==> config.mk <==
export PLATFORM = asap7
export DESIGN_NAME = rv32i_gpio_mmio
export DESIGN_NICKNAME = d
export VERILOG_FILES = /design/src/rtl/rv32i_gpio_mmio.sv
export SDC_FILE = /design/constraint.sdc
export NUM_CORES = 1
export LEC_CHECK = 0
export ABC_AREA = 1
export BUFFER_PORTS_ARGS = -buffer_cell BUFx2_ASAP7_75t_R
export CORE_MARGIN = 0.75
export CORE_UTILIZATION = 50
export CORNER = BC
export DETAILED_ROUTE_END_ITERATION = 8
export PLACE_DENSITY_LB_ADDON = 0.3
export REMOVE_ABC_BUFFERS = 1
export SYNTH_ARGS = -nofsm -noshare
export SYNTH_HDL_FRONTEND = slang
export SYNTH_SLANG_ARGS = --single-unit
export TNS_END_PERCENT = 5
==> constraint.sdc <==
# times in ps, capacitances in fF
create_clock -name clk -period 180 [get_ports clk]
set_clock_uncertainty 15 [all_clocks]
set_input_delay 18 -clock clk [delete_from_list [all_inputs] [get_ports clk]]
set_output_delay 18 -clock clk [all_outputs]
set_load 1 [all_outputs]
==> src/rtl/rv32i_gpio_mmio.sv <==
// rv32i_gpio_mmio: memory-mapped GPIO for the memTop I/O port.
// Debounced keys with sticky press events, switches, LEDs and a key IRQ.
module rv32i_gpio_mmio #(
  parameter int ADDR_WIDTH      = 15,
  parameter int NUM_KEYS        = 4,
  parameter int NUM_LEDS        = 10,
  parameter int NUM_SW          = 10,
  parameter int DEBOUNCE_CYCLES = 50000
) (
  input  logic                  clk,
  input  logic                  reset,
  input  logic [NUM_KEYS-1:0]   key_n,
  input  logic [NUM_SW-1:0]     sw,
  input  logic                  io_we,
  input  logic [ADDR_WIDTH-1:0] io_addr,
  input  logic [31:0]           io_wdata,
  output logic [NUM_LEDS-1:0]   led,
  output logic [31:0]           io_rdata,
  output logic                  irq
);

  localparam int CW = $clog2(DEBOUNCE_CYCLES);
  localparam logic [CW-1:0] CNT_MAX = CW'(DEBOUNCE_CYCLES - 1);

  logic [NUM_KEYS-1:0] key_s1;
  logic [NUM_KEYS-1:0] key_s2;
  logic [NUM_KEYS-1:0] key_sync;
  logic [NUM_KEYS-1:0] key_stable;
  logic [NUM_KEYS-1:0] key_rise;
  logic [NUM_KEYS-1:0] key_evt;
  logic [NUM_KEYS-1:0] evt_clr;
  logic [NUM_KEYS-1:0] irq_en;
  logic [CW-1:0]       cnt [NUM_KEYS];
  logic [NUM_SW-1:0]   sw_s1;
  logic [NUM_SW-1:0]   sw_s2;
  logic [2:0]          reg_sel;
  logic                sel_state;
  logic                sel_evt;
  logic                sel_led;
  logic                sel_sw;
  logic                sel_ien;
  logic [31:0]         rd_mux;
  logic                unused_bits;

  assign key_sync = ~key_s2;
  assign reg_sel  = io_addr[2:0];
  assign sel_state = (reg_sel == 3'd0);
  assign sel_evt   = (reg_sel == 3'd1);
  assign sel_led   = (reg_sel == 3'd2);
  assign sel_sw    = (reg_sel == 3'd3);
  assign sel_ien   = (reg_sel == 3'd4);
  assign evt_clr = (io_we && sel_evt) ?
                   io_wdata[NUM_KEYS-1:0] : '0;
  assign unused_bits = ^{io_addr, io_wdata};

  // Two-flop synchronisers; keys idle released (high).
  always_ff @(posedge clk) begin
    if (reset) begin
      key_s1 <= '1;
      key_s2 <= '1;
      sw_s1  <= '0;
      sw_s2  <= '0;
    end else begin
      key_s1 <= key_n;
      key_s2 <= key_s1;
      sw_s1  <= sw;
      sw_s2  <= sw_s1;
    end
  end

  // A key is about to be accepted as pressed this cycle.
  always_comb begin
    key_rise = '0;
    for (int i = 0; i < NUM_KEYS; i++)
      key_rise[i] = key_sync[i] & ~key_stable[i] &
                    (cnt[i] == CNT_MAX);
  end

  // Per-key debounce: accept a new level after it has held long enough.
  always_ff @(posedge clk) begin
    if (reset) begin
      key_stable <= '0;
      for (int i = 0; i < NUM_KEYS; i++)
        cnt[i] <= '0;
    end else begin
      for (int i = 0; i < NUM_KEYS; i++) begin
        if (key_sync[i] == key_stable[i]) begin
          cnt[i] <= '0;
        end else if (cnt[i] == CNT_MAX) begin
          key_stable[i] <= key_sync[i];
          cnt[i]        <= '0;
        end else begin
          cnt[i] <= cnt[i] + CW'(1);
        end
      end
    end
  end

  // Read mux, zero-extended.
  always_comb begin
    rd_mux = '0;
    unique case (1'b1)
      sel_state: rd_mux[NUM_KEYS-1:0] = key_stable;
      sel_evt:   rd_mux[NUM_KEYS-1:0] = key_evt;
      sel_led:   rd_mux[NUM_LEDS-1:0] = led;
      sel_sw:    rd_mux[NUM_SW-1:0]   = sw_s2;
      sel_ien:   rd_mux[NUM_KEYS-1:0] = irq_en;
      default:   rd_mux = '0;
    endcase
  end

  // Register file, sticky events (set beats clear), irq and read data.
  always_ff @(posedge clk) begin
    if (reset) begin
      key_evt  <= '0;
      irq_en   <= '0;
      led      <= '0;
      io_rdata <= '0;
      irq      <= 1'b0;
    end else begin
      key_evt <= (key_evt & ~evt_clr) | key_rise;
      irq     <= |(key_evt & irq_en);
      if (io_we && sel_led)
        led <= io_wdata[NUM_LEDS-1:0];
      if (io_we && sel_ien)
        irq_en <= io_wdata[NUM_KEYS-1:0];
      if (!io_we)
        io_rdata <= rd_mux;
    end
  end

endmodule

==> results of run 1 <==
-- metal layers --
layer	vias up	routed length (um)
M7	-	0
M6	0	0
M5	0	42
M4	47	123
M3	253	886
M2	3440	625
M1	2792	-
-- worst min-delay path, stage by stage --
cell and delay [ps]:
BUFx2 10, BUFx2 12, BUFx2 12, BUFx2 12
AND2x2 13, BUFx2 12
-- registers in the layout, summed over array words and instances, names as in the netlist --
name        count
sw_s1          10
irq             1
cnt            64
key_s1          4
key_stable      4
led            10
key_evt         4
key_s2          4
sw_s2          10
io_rdata       10
irq_en          4
-- how the worst min path moves through the flow --
stage | endpoint | from | slack (ps) | depth (start not counted)
after global routing | sw_s1[9] | sw[9] | 0.6 | 6
after floorplan | key_evt[0] | reset | -2 | 1
after global placement | key_s2[1] | key_s1[1] | 16 | 1
after CTS | sw_s1[9] | sw[9] | 0.08 | 6
after detailed placement | key_s2[3] | key_s1[3] | 16 | 1
final | sw_s1[9] | sw[9] | 2 | 6
-- area by class of cell --
type                            instances  share of cell area, %
Sequential cell                       125                   30.2
Tie cell                               22                  0.797
Multi-Input combinational cell        466                   40.1
Inverter                              108                   4.01
Tap cell                              100                   2.42
Clock inverter                          4                  0.278
Timing Repair Buffer                  262                   17.4
Clock buffer                           28                   4.87
-- kinds of logic (layout without fill, tap and decap cells) --
logic type / count (synthesis) / count (layout) / synth area share (%)
buf+inv: 154 / 402 / 8.92
other cells: 1 / 22 / 0.0471
xor+xnor: 17 / 17 / 2.93
flops: 125 / 125 / 39.2
simple gates: 335 / 335 / 34.9
compound gates: 114 / 114 / 13.9
-- stage by stage --
stage / area, sq um / hold WS [ps]
after floorplan: 90.4 / -2.27
after global placement: 105 / 15.7
after detailed placement: 105 / 15.9
after CTS: 120 / 0.0803
after global routing: 121 / 0.599
final: 121 / 2.32
-- timing repair --
item                                    CTS  global route
pin swaps                                 0             5
hold buffers                            122             0
setup buffers                             3             3
hold endpoints to repair                 60             0
endpoints found under the setup margin    3            27
gates resized for setup                   0             7
-- Yosys cell counts --
master and number:
AND2x2 37, AND2x4 1, AND3x1 25, AND4x1 6, AO21x1 14, AOI21x1 34
BUFx2 41, BUFx3 4, BUFx4f 1, DFFHQNx1 125, INVx1 104, INVx2 2
INVx3 1, INVx5 1, NAND2x1 97, NAND2x2 3, NAND3x1 22, NOR2x1 119
NOR2x2 4, NOR3x1 14, OA211x2 5, OA21x2 27, OAI21x1 18, OAI22x1 16
OR2x2 6, OR3x1 1, TIELOx1 1, XNOR2x2 5, XOR2x2 12
-- power by group through the flow --
stage               clock [mW]  sequential (mW)  combinational (mW)
floorplan                    0             1.11              0.0804
global placement             0             1.11               0.126
detailed placement           0             1.11               0.128
CTS                       1.38             1.08               0.182
global route              1.42             1.08               0.194
finish                    1.37             1.08               0.186
-- cells in the final DEF (no fill, tap or decap), types with 22 or more instances in the layout --
| cell | count |
|---|---|
| DFFHQNx1 | 124 |
| AND3x1 | 25 |
| NAND2x1 | 96 |
| OA21x2 | 27 |
| BUFx2 | 174 |
| AOI21x1 | 34 |
| BUFx3 | 80 |
| INVx1 | 104 |
| AND2x2 | 37 |
| TIELOx1 | 22 |
| NOR2x1 | 119 |
==> run summary, run 1 <==
status: complete, no violations
cell class contributing the biggest share of worst-path delay: simple AND/OR/NAND/NOR gates
reg-to-reg slack, setup: 1 ps
Synth Area per Inst: 0.125 sq um
highest ir drop seen on vdd: 0.0122 V
Internal: 2.09 mW
Area Growth Syn to Fin: 29.9%
Initial Util: 50.6%
clock share of power: 51.9%
Startpoint Class: flip-flop
Buffers on Ports: 50
Reg power frac: 41.0%
Slew headroom: 81.5%
Yosys reg bits: 125
Yosys top cell area share: 39.2%
gr busiest metal: M3
fin nets: 1066
GPL Wtd Cong: 0.546
Place WS: -2.56 ps
CTS root buf: BUFx4
critical path required time: 217 ps
final worst slack: 1.40 ps
WP depth: 6
Sum Neg Setup Slack: 0 ps
RSZ-0062 raised after global routing: yes
largest cells by area after synthesis: DFFHQNx1, NOR2x1, NAND2x1
Ports: 107
Detailed Routing Iterations Pass 1: 3
fillcell total: 882
final core utilization: 65.7%
first-pass GRT wire length: 2840 um
Vias/cell: 5.86
Overflow after GRT: 0
crit-path most repeated cell: NOR2x1
Comb pwr share: 7.0%
largest net degree at the start of global routing: 18
final period utilization: 99.2%
clock tree buffer depth: 2
count of final hold-check violations: 0
Reg2Reg Capture Point: cnt[0][9]
n_diodes: 0
Inst Count DP: 955
share of cells above drive strength 1: 39.5%
post-route non-filler standard cell count: 1115
max-slew violation count: 0
Total GRT Usage: 9.45%
# rows: 50
R2R Path Start: cnt[0][2]
critical path endpoint: cnt[0][9]
FMAX: 5.60 GHz
Tightest Pin Transition: 59.3 ps
pwr dens: 21900 nW/um^2
1st-iter DRT viols: 100
die height: 15.1 um
critical path class: flip-flop to flip-flop
M4 usage: 2.71%
DR DRC count: 0
LEAKAGE: 79.5 nW
Core Area: 184 sq um
critical path cell sequence: NOR2x1, NAND2x2, INVx1, NAND3x1, XNOR2x2, NOR2x1
Post-Syn Area: 93.0 sq um
r2r worst-path depth: 6
Ys Warns: 1
CP endpoint kind: flip-flop
post-DP HPWL: 1170 um
CTS H-tree lvls: 4
M3 Use GR: 21.2%
CP max-delay cell: DFFHQNx1
vias in the first global route: 6723
Total Routed Length: 1680 um
Hold Crit Class: input port to flip-flop
fin crit period: 179 ps
die outline width: 15.1 um
Num CTS Buffers: 17
Sw Share: 20.7%
Worst-Skew Late Latency: 62 ps
full die area: 229 sq um
critical path startpoint: cnt[0][2]
Routed Antenna Nets: 0
Wirelength per Cell: 1.50 um
Arr. time, crit path: 215 ps
Worst-path clk slew: 12 ps
Critical Path Fanout Max: 6
total power: 2.64 mW
Buffers & Inverters on Critical Path: 1
M2 GRT Util: 19.2%
CTS Sinks: 125
DR vias: 6532
switching power total: 0.546 mW
multi-input logic area: 48.4 sq um
post-synth cell types: 29
register area share after synthesis: 39.2%
Post-Syn Instances: 746
TritonCTS clock tree: built
MaxCap Viol Count: 0
Max stage delay on crit path: 42 ps
area leader, netlist: DFFHQNx1
sequential cell area: 36.5 sq um
Setup Viol. Count Final: 0
(Power assumes the default switching activity.)
==> run 2: changes to the inputs <==
--- a/config.mk
+++ b/config.mk
@@ -7,10 +7,12 @@
 export LEC_CHECK = 0
 export ABC_AREA = 1
 export BUFFER_PORTS_ARGS = -buffer_cell BUFx2_ASAP7_75t_R
+export CAP_MARGIN = 10
 export CORE_MARGIN = 0.75
 export CORE_UTILIZATION = 50
 export CORNER = BC
 export DETAILED_ROUTE_END_ITERATION = 8
+export MAX_ROUTING_LAYER = M5
 export PLACE_DENSITY_LB_ADDON = 0.3
 export REMOVE_ABC_BUFFERS = 1
 export SYNTH_ARGS = -nofsm -noshare
==> run 2 against run 1 <==
Net effect:
- first-iteration DRC count decreased by 1.0%
- critical path depth up 6
- highest routed layer unchanged
- critical endpoint is now led[4]
- clock power about the same
- global-route usage rose by 2.8 points
- via count about the same
==> run summary, run 2 (synthesis results as in run 1) <==
clock tree buffer depth: 2 (unchanged)
CTS H-tree lvls: 4 (unchanged)
reg-to-reg slack, setup: 5 ps (+4 ps)
Hold Slack: 0.725 ps (-1.59 ps)
final core utilization: 65.8% (+0.095 points)
CTS Sinks: 125 (unchanged)
share of cells above drive strength 1: 39.4% (-0.078 points)
crit-path most repeated cell: BUFx2
Largest register FFs: 64 (unchanged)
critical path startpoint: io_we
CP max-delay cell: INVx2
Max stage delay on crit path: 30 ps (-11 ps)
vias in the first global route: 6672 (-0.76%)
R2R Path Start: cnt[1][1]
Num CTS Buffers: 17 (unchanged)
Comb pwr share: 7.1% (about the same)
Setup Viol. Count Final: 0 (unchanged)
total power: 2.64 mW (+0.14%)
switching power total: 0.573 mW (+4.9%)
Arr. time, crit path: 212 ps (-4 ps)
Internal: 2.07 mW (-1.1%)
clock share of power: 52.0% (about the same)
DR DRC count: 0 (unchanged)
Worst Hold Path Cells: 7 (+1)
Hold Crit Class: input port to flip-flop
n_diodes: 0 (unchanged)
FMAX: 5.71 GHz (+2.0%)
M3 WL post-DR: 877 um (-1.0%)
count of final hold-check violations: 0 (unchanged)
critical path required time: 217 ps (about the same)
Buffers on Ports: 50 (unchanged)
M2 Wirelength: 626 um (+0.16%)
pwr dens: 21900 nW/um^2 (about the same)
Routed Antenna Nets: 0 (unchanged)
Hold Path End: led[5]
Vias/cell: 5.85 (-0.13%)
Sw Share: 21.7% (+0.99 points)
status: complete, no violations
Tightest Pin Transition: 62.2 ps (+2.94 ps)
Detailed Routing Iterations Pass 1: 2 (-1)
Ports: 107 (unchanged)
r2r worst-path depth: 7 (+1)
DR vias: 6535 (+0.046%)
Top Metal Used: M5
# rows: 50 (unchanged)
min-delay src: io_wdata[5]
GPL Wtd Cong: 0.592 (+8.5%)
full die area: 229 sq um (unchanged)
highest ir drop seen on vdd: 0.00940 V (-23%)
Biggest register: cnt
fin nets: 1068 (+0.19%)
max-slew violation count: 0 (unchanged)
die height: 15.1 um (unchanged)
Slew headroom: 80.6% (-0.92 points)
largest net degree at the start of global routing: 18 (unchanged)
Total GRT Usage: 12.2% (+2.8 points)
M4 WL: 116 um (-5.7%)
CTS root buf: BUFx4
Worst-Skew Late Latency: 62 ps (about the same)
most frequent cells in the layout: BUFx2, DFFHQNx1, NOR2x1
Reg2Reg Capture Point: cnt[1][9]
critical path cell sequence: BUFx2, BUFx2, BUFx2, BUFx2, BUFx2, INVx1, NOR2x1, INVx2, OAI21x1, BUFx2, AOI21x1, BUFx2
Core Area: 184 sq um (unchanged)
post-DP HPWL: 1160 um (-0.20%)
LEAKAGE: 79.4 nW (about the same)
fin crit period: 175 ps (-3.53 ps)
Initial Util: 50.6% (unchanged)
Total Routed Length: 1670 um (-0.72%)
1st-iter DRT viols: 99 (-1.0%)
RSZ-0062 raised after global routing: yes
CP endpoint kind: flip-flop
Area Growth Syn to Fin: 30.0%
most common cell after layout, fill and taps aside: BUFx2
MaxCap Viol Count: 0 (unchanged)
TritonCTS clock tree: built
Critical Path Fanout Max: 14 (+8)
first-pass GRT wire length: 2840 um (about the same)
Worst-path clk slew: 11 ps (about the same)
Wirelength per Cell: 1.49 um (-0.89%)
critical path class: input port to flip-flop
Reg power frac: 41.0% (about the same)
final period utilization: 97.3% (-2.0 points)
Overflow after GRT: 0 (unchanged)
die outline width: 15.1 um (unchanged)
Startpoint Class: input port
-- run 2: timing repair --
item	in CTS	in global routing
hold buffers	124	0
hold endpoints to repair	62	0
resized for setup	0	4
setup buffers	3	3
pin swaps	0	7
endpoints found under the setup margin	3	20
-- run 2: worst max-delay path by stage --
| stage | endpoint | slack (ps) | cells past startpoint |
|---|---|---|---|
| after floorplan | cnt[0][11] | -47 | 4 |
| after global placement | cnt[1][8] | -0.2 | 6 |
| after detailed placement | cnt[2][11] | -2 | 7 |
| after CTS | cnt[1][12] | 1 | 6 |
| after global routing | cnt[1][9] | -2 | 7 |
| final | led[4] | 5 | 12 |
-- run 2: area by class of cell --
class / instances / area, sq um
Clock buffer: 25 / 5.53
Clock inverter: 7 / 0.875
Fill cell: 876 / 62.8
Inverter: 108 / 4.84
Multi-Input combinational cell: 466 / 48.2
Sequential cell: 125 / 36.5
Tap cell: 100 / 2.92
Tie cell: 22 / 0.962
Timing Repair Buffer: 264 / 21.1
-- run 2: power by group through the flow --
stage                     clock network (mW)  logic, mW  registers, mW
after CTS                               1.38      0.184           1.08
final                                   1.37      0.188           1.08
after detailed placement                   0      0.128           1.11
after floorplan                            0     0.0804           1.11
after global placement                     0      0.126           1.11
after global routing                    1.42      0.196           1.08
-- run 2: per-layer routing --
metal | GRT usage [%] | vias up
M2 | 19.3 | 3434
M1 | - | 2797
M5 | 2.43 | 0
M7 | - | -
M4 | 3.03 | 54
M3 | 20.7 | 250
M6 | - | 0
-- run 2: worst max-delay path, delay by kind of cell --
kind	cells	cell delay [ps]
buf+inv	9	149
simple gates	1	18
compound gates	2	20
-- run 2: stage by stage --
stage / cells / area [sq um] / setup TNS [ps] / worst slack (ps)
2_1_floorplan: 721 / 90.4 / -1479 / -46.7
3_3_place_gp: 955 / 105 / -0.227 / -0.206
3_5_place_dp: 955 / 105 / -6.26 / -1.89
4_1_cts: 1114 / 121 / 0 / 0.972
5_1_grt: 1117 / 121 / -2.28 / -1.64
6_report: 1117 / 121 / 0 / 4.93
==> run 3: changes to the inputs <==
--- a/config.mk
+++ b/config.mk
@@ -11,6 +11,7 @@
 export CORE_MARGIN = 0.75
 export CORE_UTILIZATION = 50
 export CORNER = BC
+export CTS_BUF_LIST = BUFx8_ASAP7_75t_R
 export DETAILED_ROUTE_END_ITERATION = 8
 export MAX_ROUTING_LAYER = M5
 export PLACE_DENSITY_LB_ADDON = 0.3
==> run 3 against run 2 <==
Net effect:
- global-route usage shrank 0.65 points
- clock power shrank 31%
- via count shrank 3.6%
- sequential power is essentially flat
- sequential share of layout area grew 1.4 points
- final area shrank 4.4%
- non-clock buffer count shrank 46
- highest routed layer unchanged
- total power shrank 17%
==> run summary, run 3 (synthesis results as in run 1) <==
most common cell after layout, fill and taps aside: BUFx2
critical path class: flip-flop to flip-flop
fillcell total: 927 (+5.8%)
final core utilization: 62.9% (-2.9 points)
Arr. time, crit path: 197 ps (-15 ps)
count of final hold-check violations: 0 (unchanged)
n_diodes: 0 (unchanged)
Setup Viol. Count Final: 0 (unchanged)
# rows: 50 (unchanged)
Design Area, Final: 116 sq um (-4.4%)
CTS Sinks: 125 (unchanged)
Wirelength per Cell: 1.48 um (-0.78%)
Slew headroom: 81.5% (+0.97 points)
GPL Wtd Cong: 0.592 (unchanged)
MaxCap Viol Count: 0 (unchanged)
critical path cell sequence: NOR2x2, NAND2x2, NOR2x2, BUFx3, NAND2x1, NAND2x1, AOI21x1
Routed Antenna Nets: 0 (unchanged)
Placed Area: 105 sq um (unchanged)
post-route non-filler standard cell count: 1071 (-4.1%)
most frequent cells in the layout: BUFx2, DFFHQNx1, NOR2x1
Inst Count DP: 955 (unchanged)
Hold Crit Class: input port to flip-flop
Core Area: 184 sq um (unchanged)
Buffers & Inverters on Critical Path: 1 (-8)
Overflow after GRT: 0 (unchanged)
Tightest Pin Transition: 59.1 ps (-3.09 ps)
fin crit period: 174 ps (-0.828 ps)
M4 WL: 108 um (-6.9%)
CP max-delay cell: DFFHQNx1
final period utilization: 96.8% (-0.46 points)
Initial Util: 50.6% (unchanged)
sequential cell area: 36.5 sq um (unchanged)
die outline width: 15.1 um (unchanged)
Biggest register: cnt
multi-input logic area: 48.2 sq um (unchanged)
clock tree buffer depth: 2 (unchanged)
Total Routed Length: 1590 um (-4.9%)
largest net degree at the start of global routing: 18 (unchanged)
full die area: 229 sq um (unchanged)
Detailed Routing Iterations Pass 1: 2 (unchanged)
die height: 15.1 um (unchanged)
fin nets: 1022 (-4.3%)
first-pass GRT wire length: 2710 um (-4.7%)
Largest register FFs: 64 (unchanged)
CP endpoint kind: flip-flop
TritonCTS clock tree: built
Total GRT Usage: 11.6% (-0.65 points)
LEAKAGE: 74.9 nW (-5.7%)
Vias/cell: 5.88 (+0.58%)
M3 WL post-DR: 809 um (-7.8%)
DR DRC count: 0 (unchanged)
critical path required time: 202 ps (-14 ps)
share of cells above drive strength 1: 36.6% (-2.9 points)
Startpoint Class: flip-flop
vias in the first global route: 6410 (-3.9%)
Worst-Skew Late Latency: 47 ps (-15 ps)
cell class contributing the biggest share of worst-path delay: simple AND/OR/NAND/NOR gates
final worst slack: 5.76 ps (+0.828 ps)
Critical Path Fanout Max: 6 (-8)
CTS root buf: BUFx8
RSZ-0062 raised after global routing: yes
1st-iter DRT viols: 108 (+9.1%)
post-DP HPWL: 1160 um (unchanged)
Area Growth Syn to Fin: 24.4%
highest ir drop seen on vdd: 0.00672 V (-29%)
Max stage delay on crit path: 45 ps (+15 ps)
Worst-path clk slew: 12 ps (about the same)
Place WS: -1.89 ps (unchanged)
M2 Wirelength: 615 um (-1.8%)
status: complete, no violations
CTS H-tree lvls: 4 (unchanged)
Ports: 107 (unchanged)
Num CTS Buffers: 17 (unchanged)
DR vias: 6302 (-3.6%)
pwr dens: 18900 nW/um^2 (-13%)
max-slew violation count: 0 (unchanged)
FMAX: 5.74 GHz (+0.48%)
Buffers on Ports: 50 (unchanged)
-- run 3: what timing repair did --
item                       in CTS  in global routing
gates cloned                    0                  0
setup endpoints to repair       3                 19
gates resized for setup         0                  4
setup buffers                   3                  2
hold endpoints to repair       50                  0
hold buffers                   79                  0
pin swaps                       0                  6
-- run 3: layout make-up --
cell class | instances | area share [%]
tie cells | 22 | 0.832
clock inverters | 14 | 1.16
flip-flops and latches | 125 | 31.5
inverters | 108 | 4.19
multi-input cells | 466 | 41.7
clock buffers | 18 | 2.72
well taps | 100 | 2.52
repair buffers | 218 | 15.4
-- run 3: power breakdown --
group	internal [mW]	total, mW	switching [mW]
clock	0.491	0.940	0.449
sequential	1.07	1.08	0.0132
combinational	0.0864	0.165	0.0788
-- run 3: worst paths after layout --
kind              startpoint          end  slack [ps]  cells after the start
setup / recovery   cnt[3][0]   cnt[3][15]           6                      7
hold / removal    io_addr[1]  io_rdata[2]           3                      5
setup reg to reg   cnt[3][0]   cnt[3][15]           6                      7
hold reg to reg    key_s1[1]    key_s2[1]          14                      1
-- run 3: worst register-to-register path, stage delays in order (launching register included) --
cell and delay [ps]:
DFFHQNx1 45, NOR2x2 15, NAND2x2 19, NOR2x2 18
BUFx3 21, NAND2x1 14, NAND2x1 9, AOI21x1 9
-- run 3: routing by layer --
metal | GRT usage (%) | vias up | part of all wire (%)
M7 | - | - | 0
M6 | - | 0 | 0
M4 | 2.77 | 53 | 6.8
M5 | 2.47 | 0 | 3.2
M2 | 18.8 | 3302 | 39
M1 | - | 2705 | -
M3 | 19.1 | 242 | 51
-- run 3: stage by stage --
step	hold slack [ps]	setup TNS, ps	power (mW)
2_1_floorplan	-2.27	-1479	1.19
3_3_place_gp	15.7	-0.227	1.24
3_5_place_dp	16.1	-6.26	1.24
4_1_cts	0.774	0	2.20
5_1_grt	1.44	-2.23	2.24
6_report	2.74	0	2.19
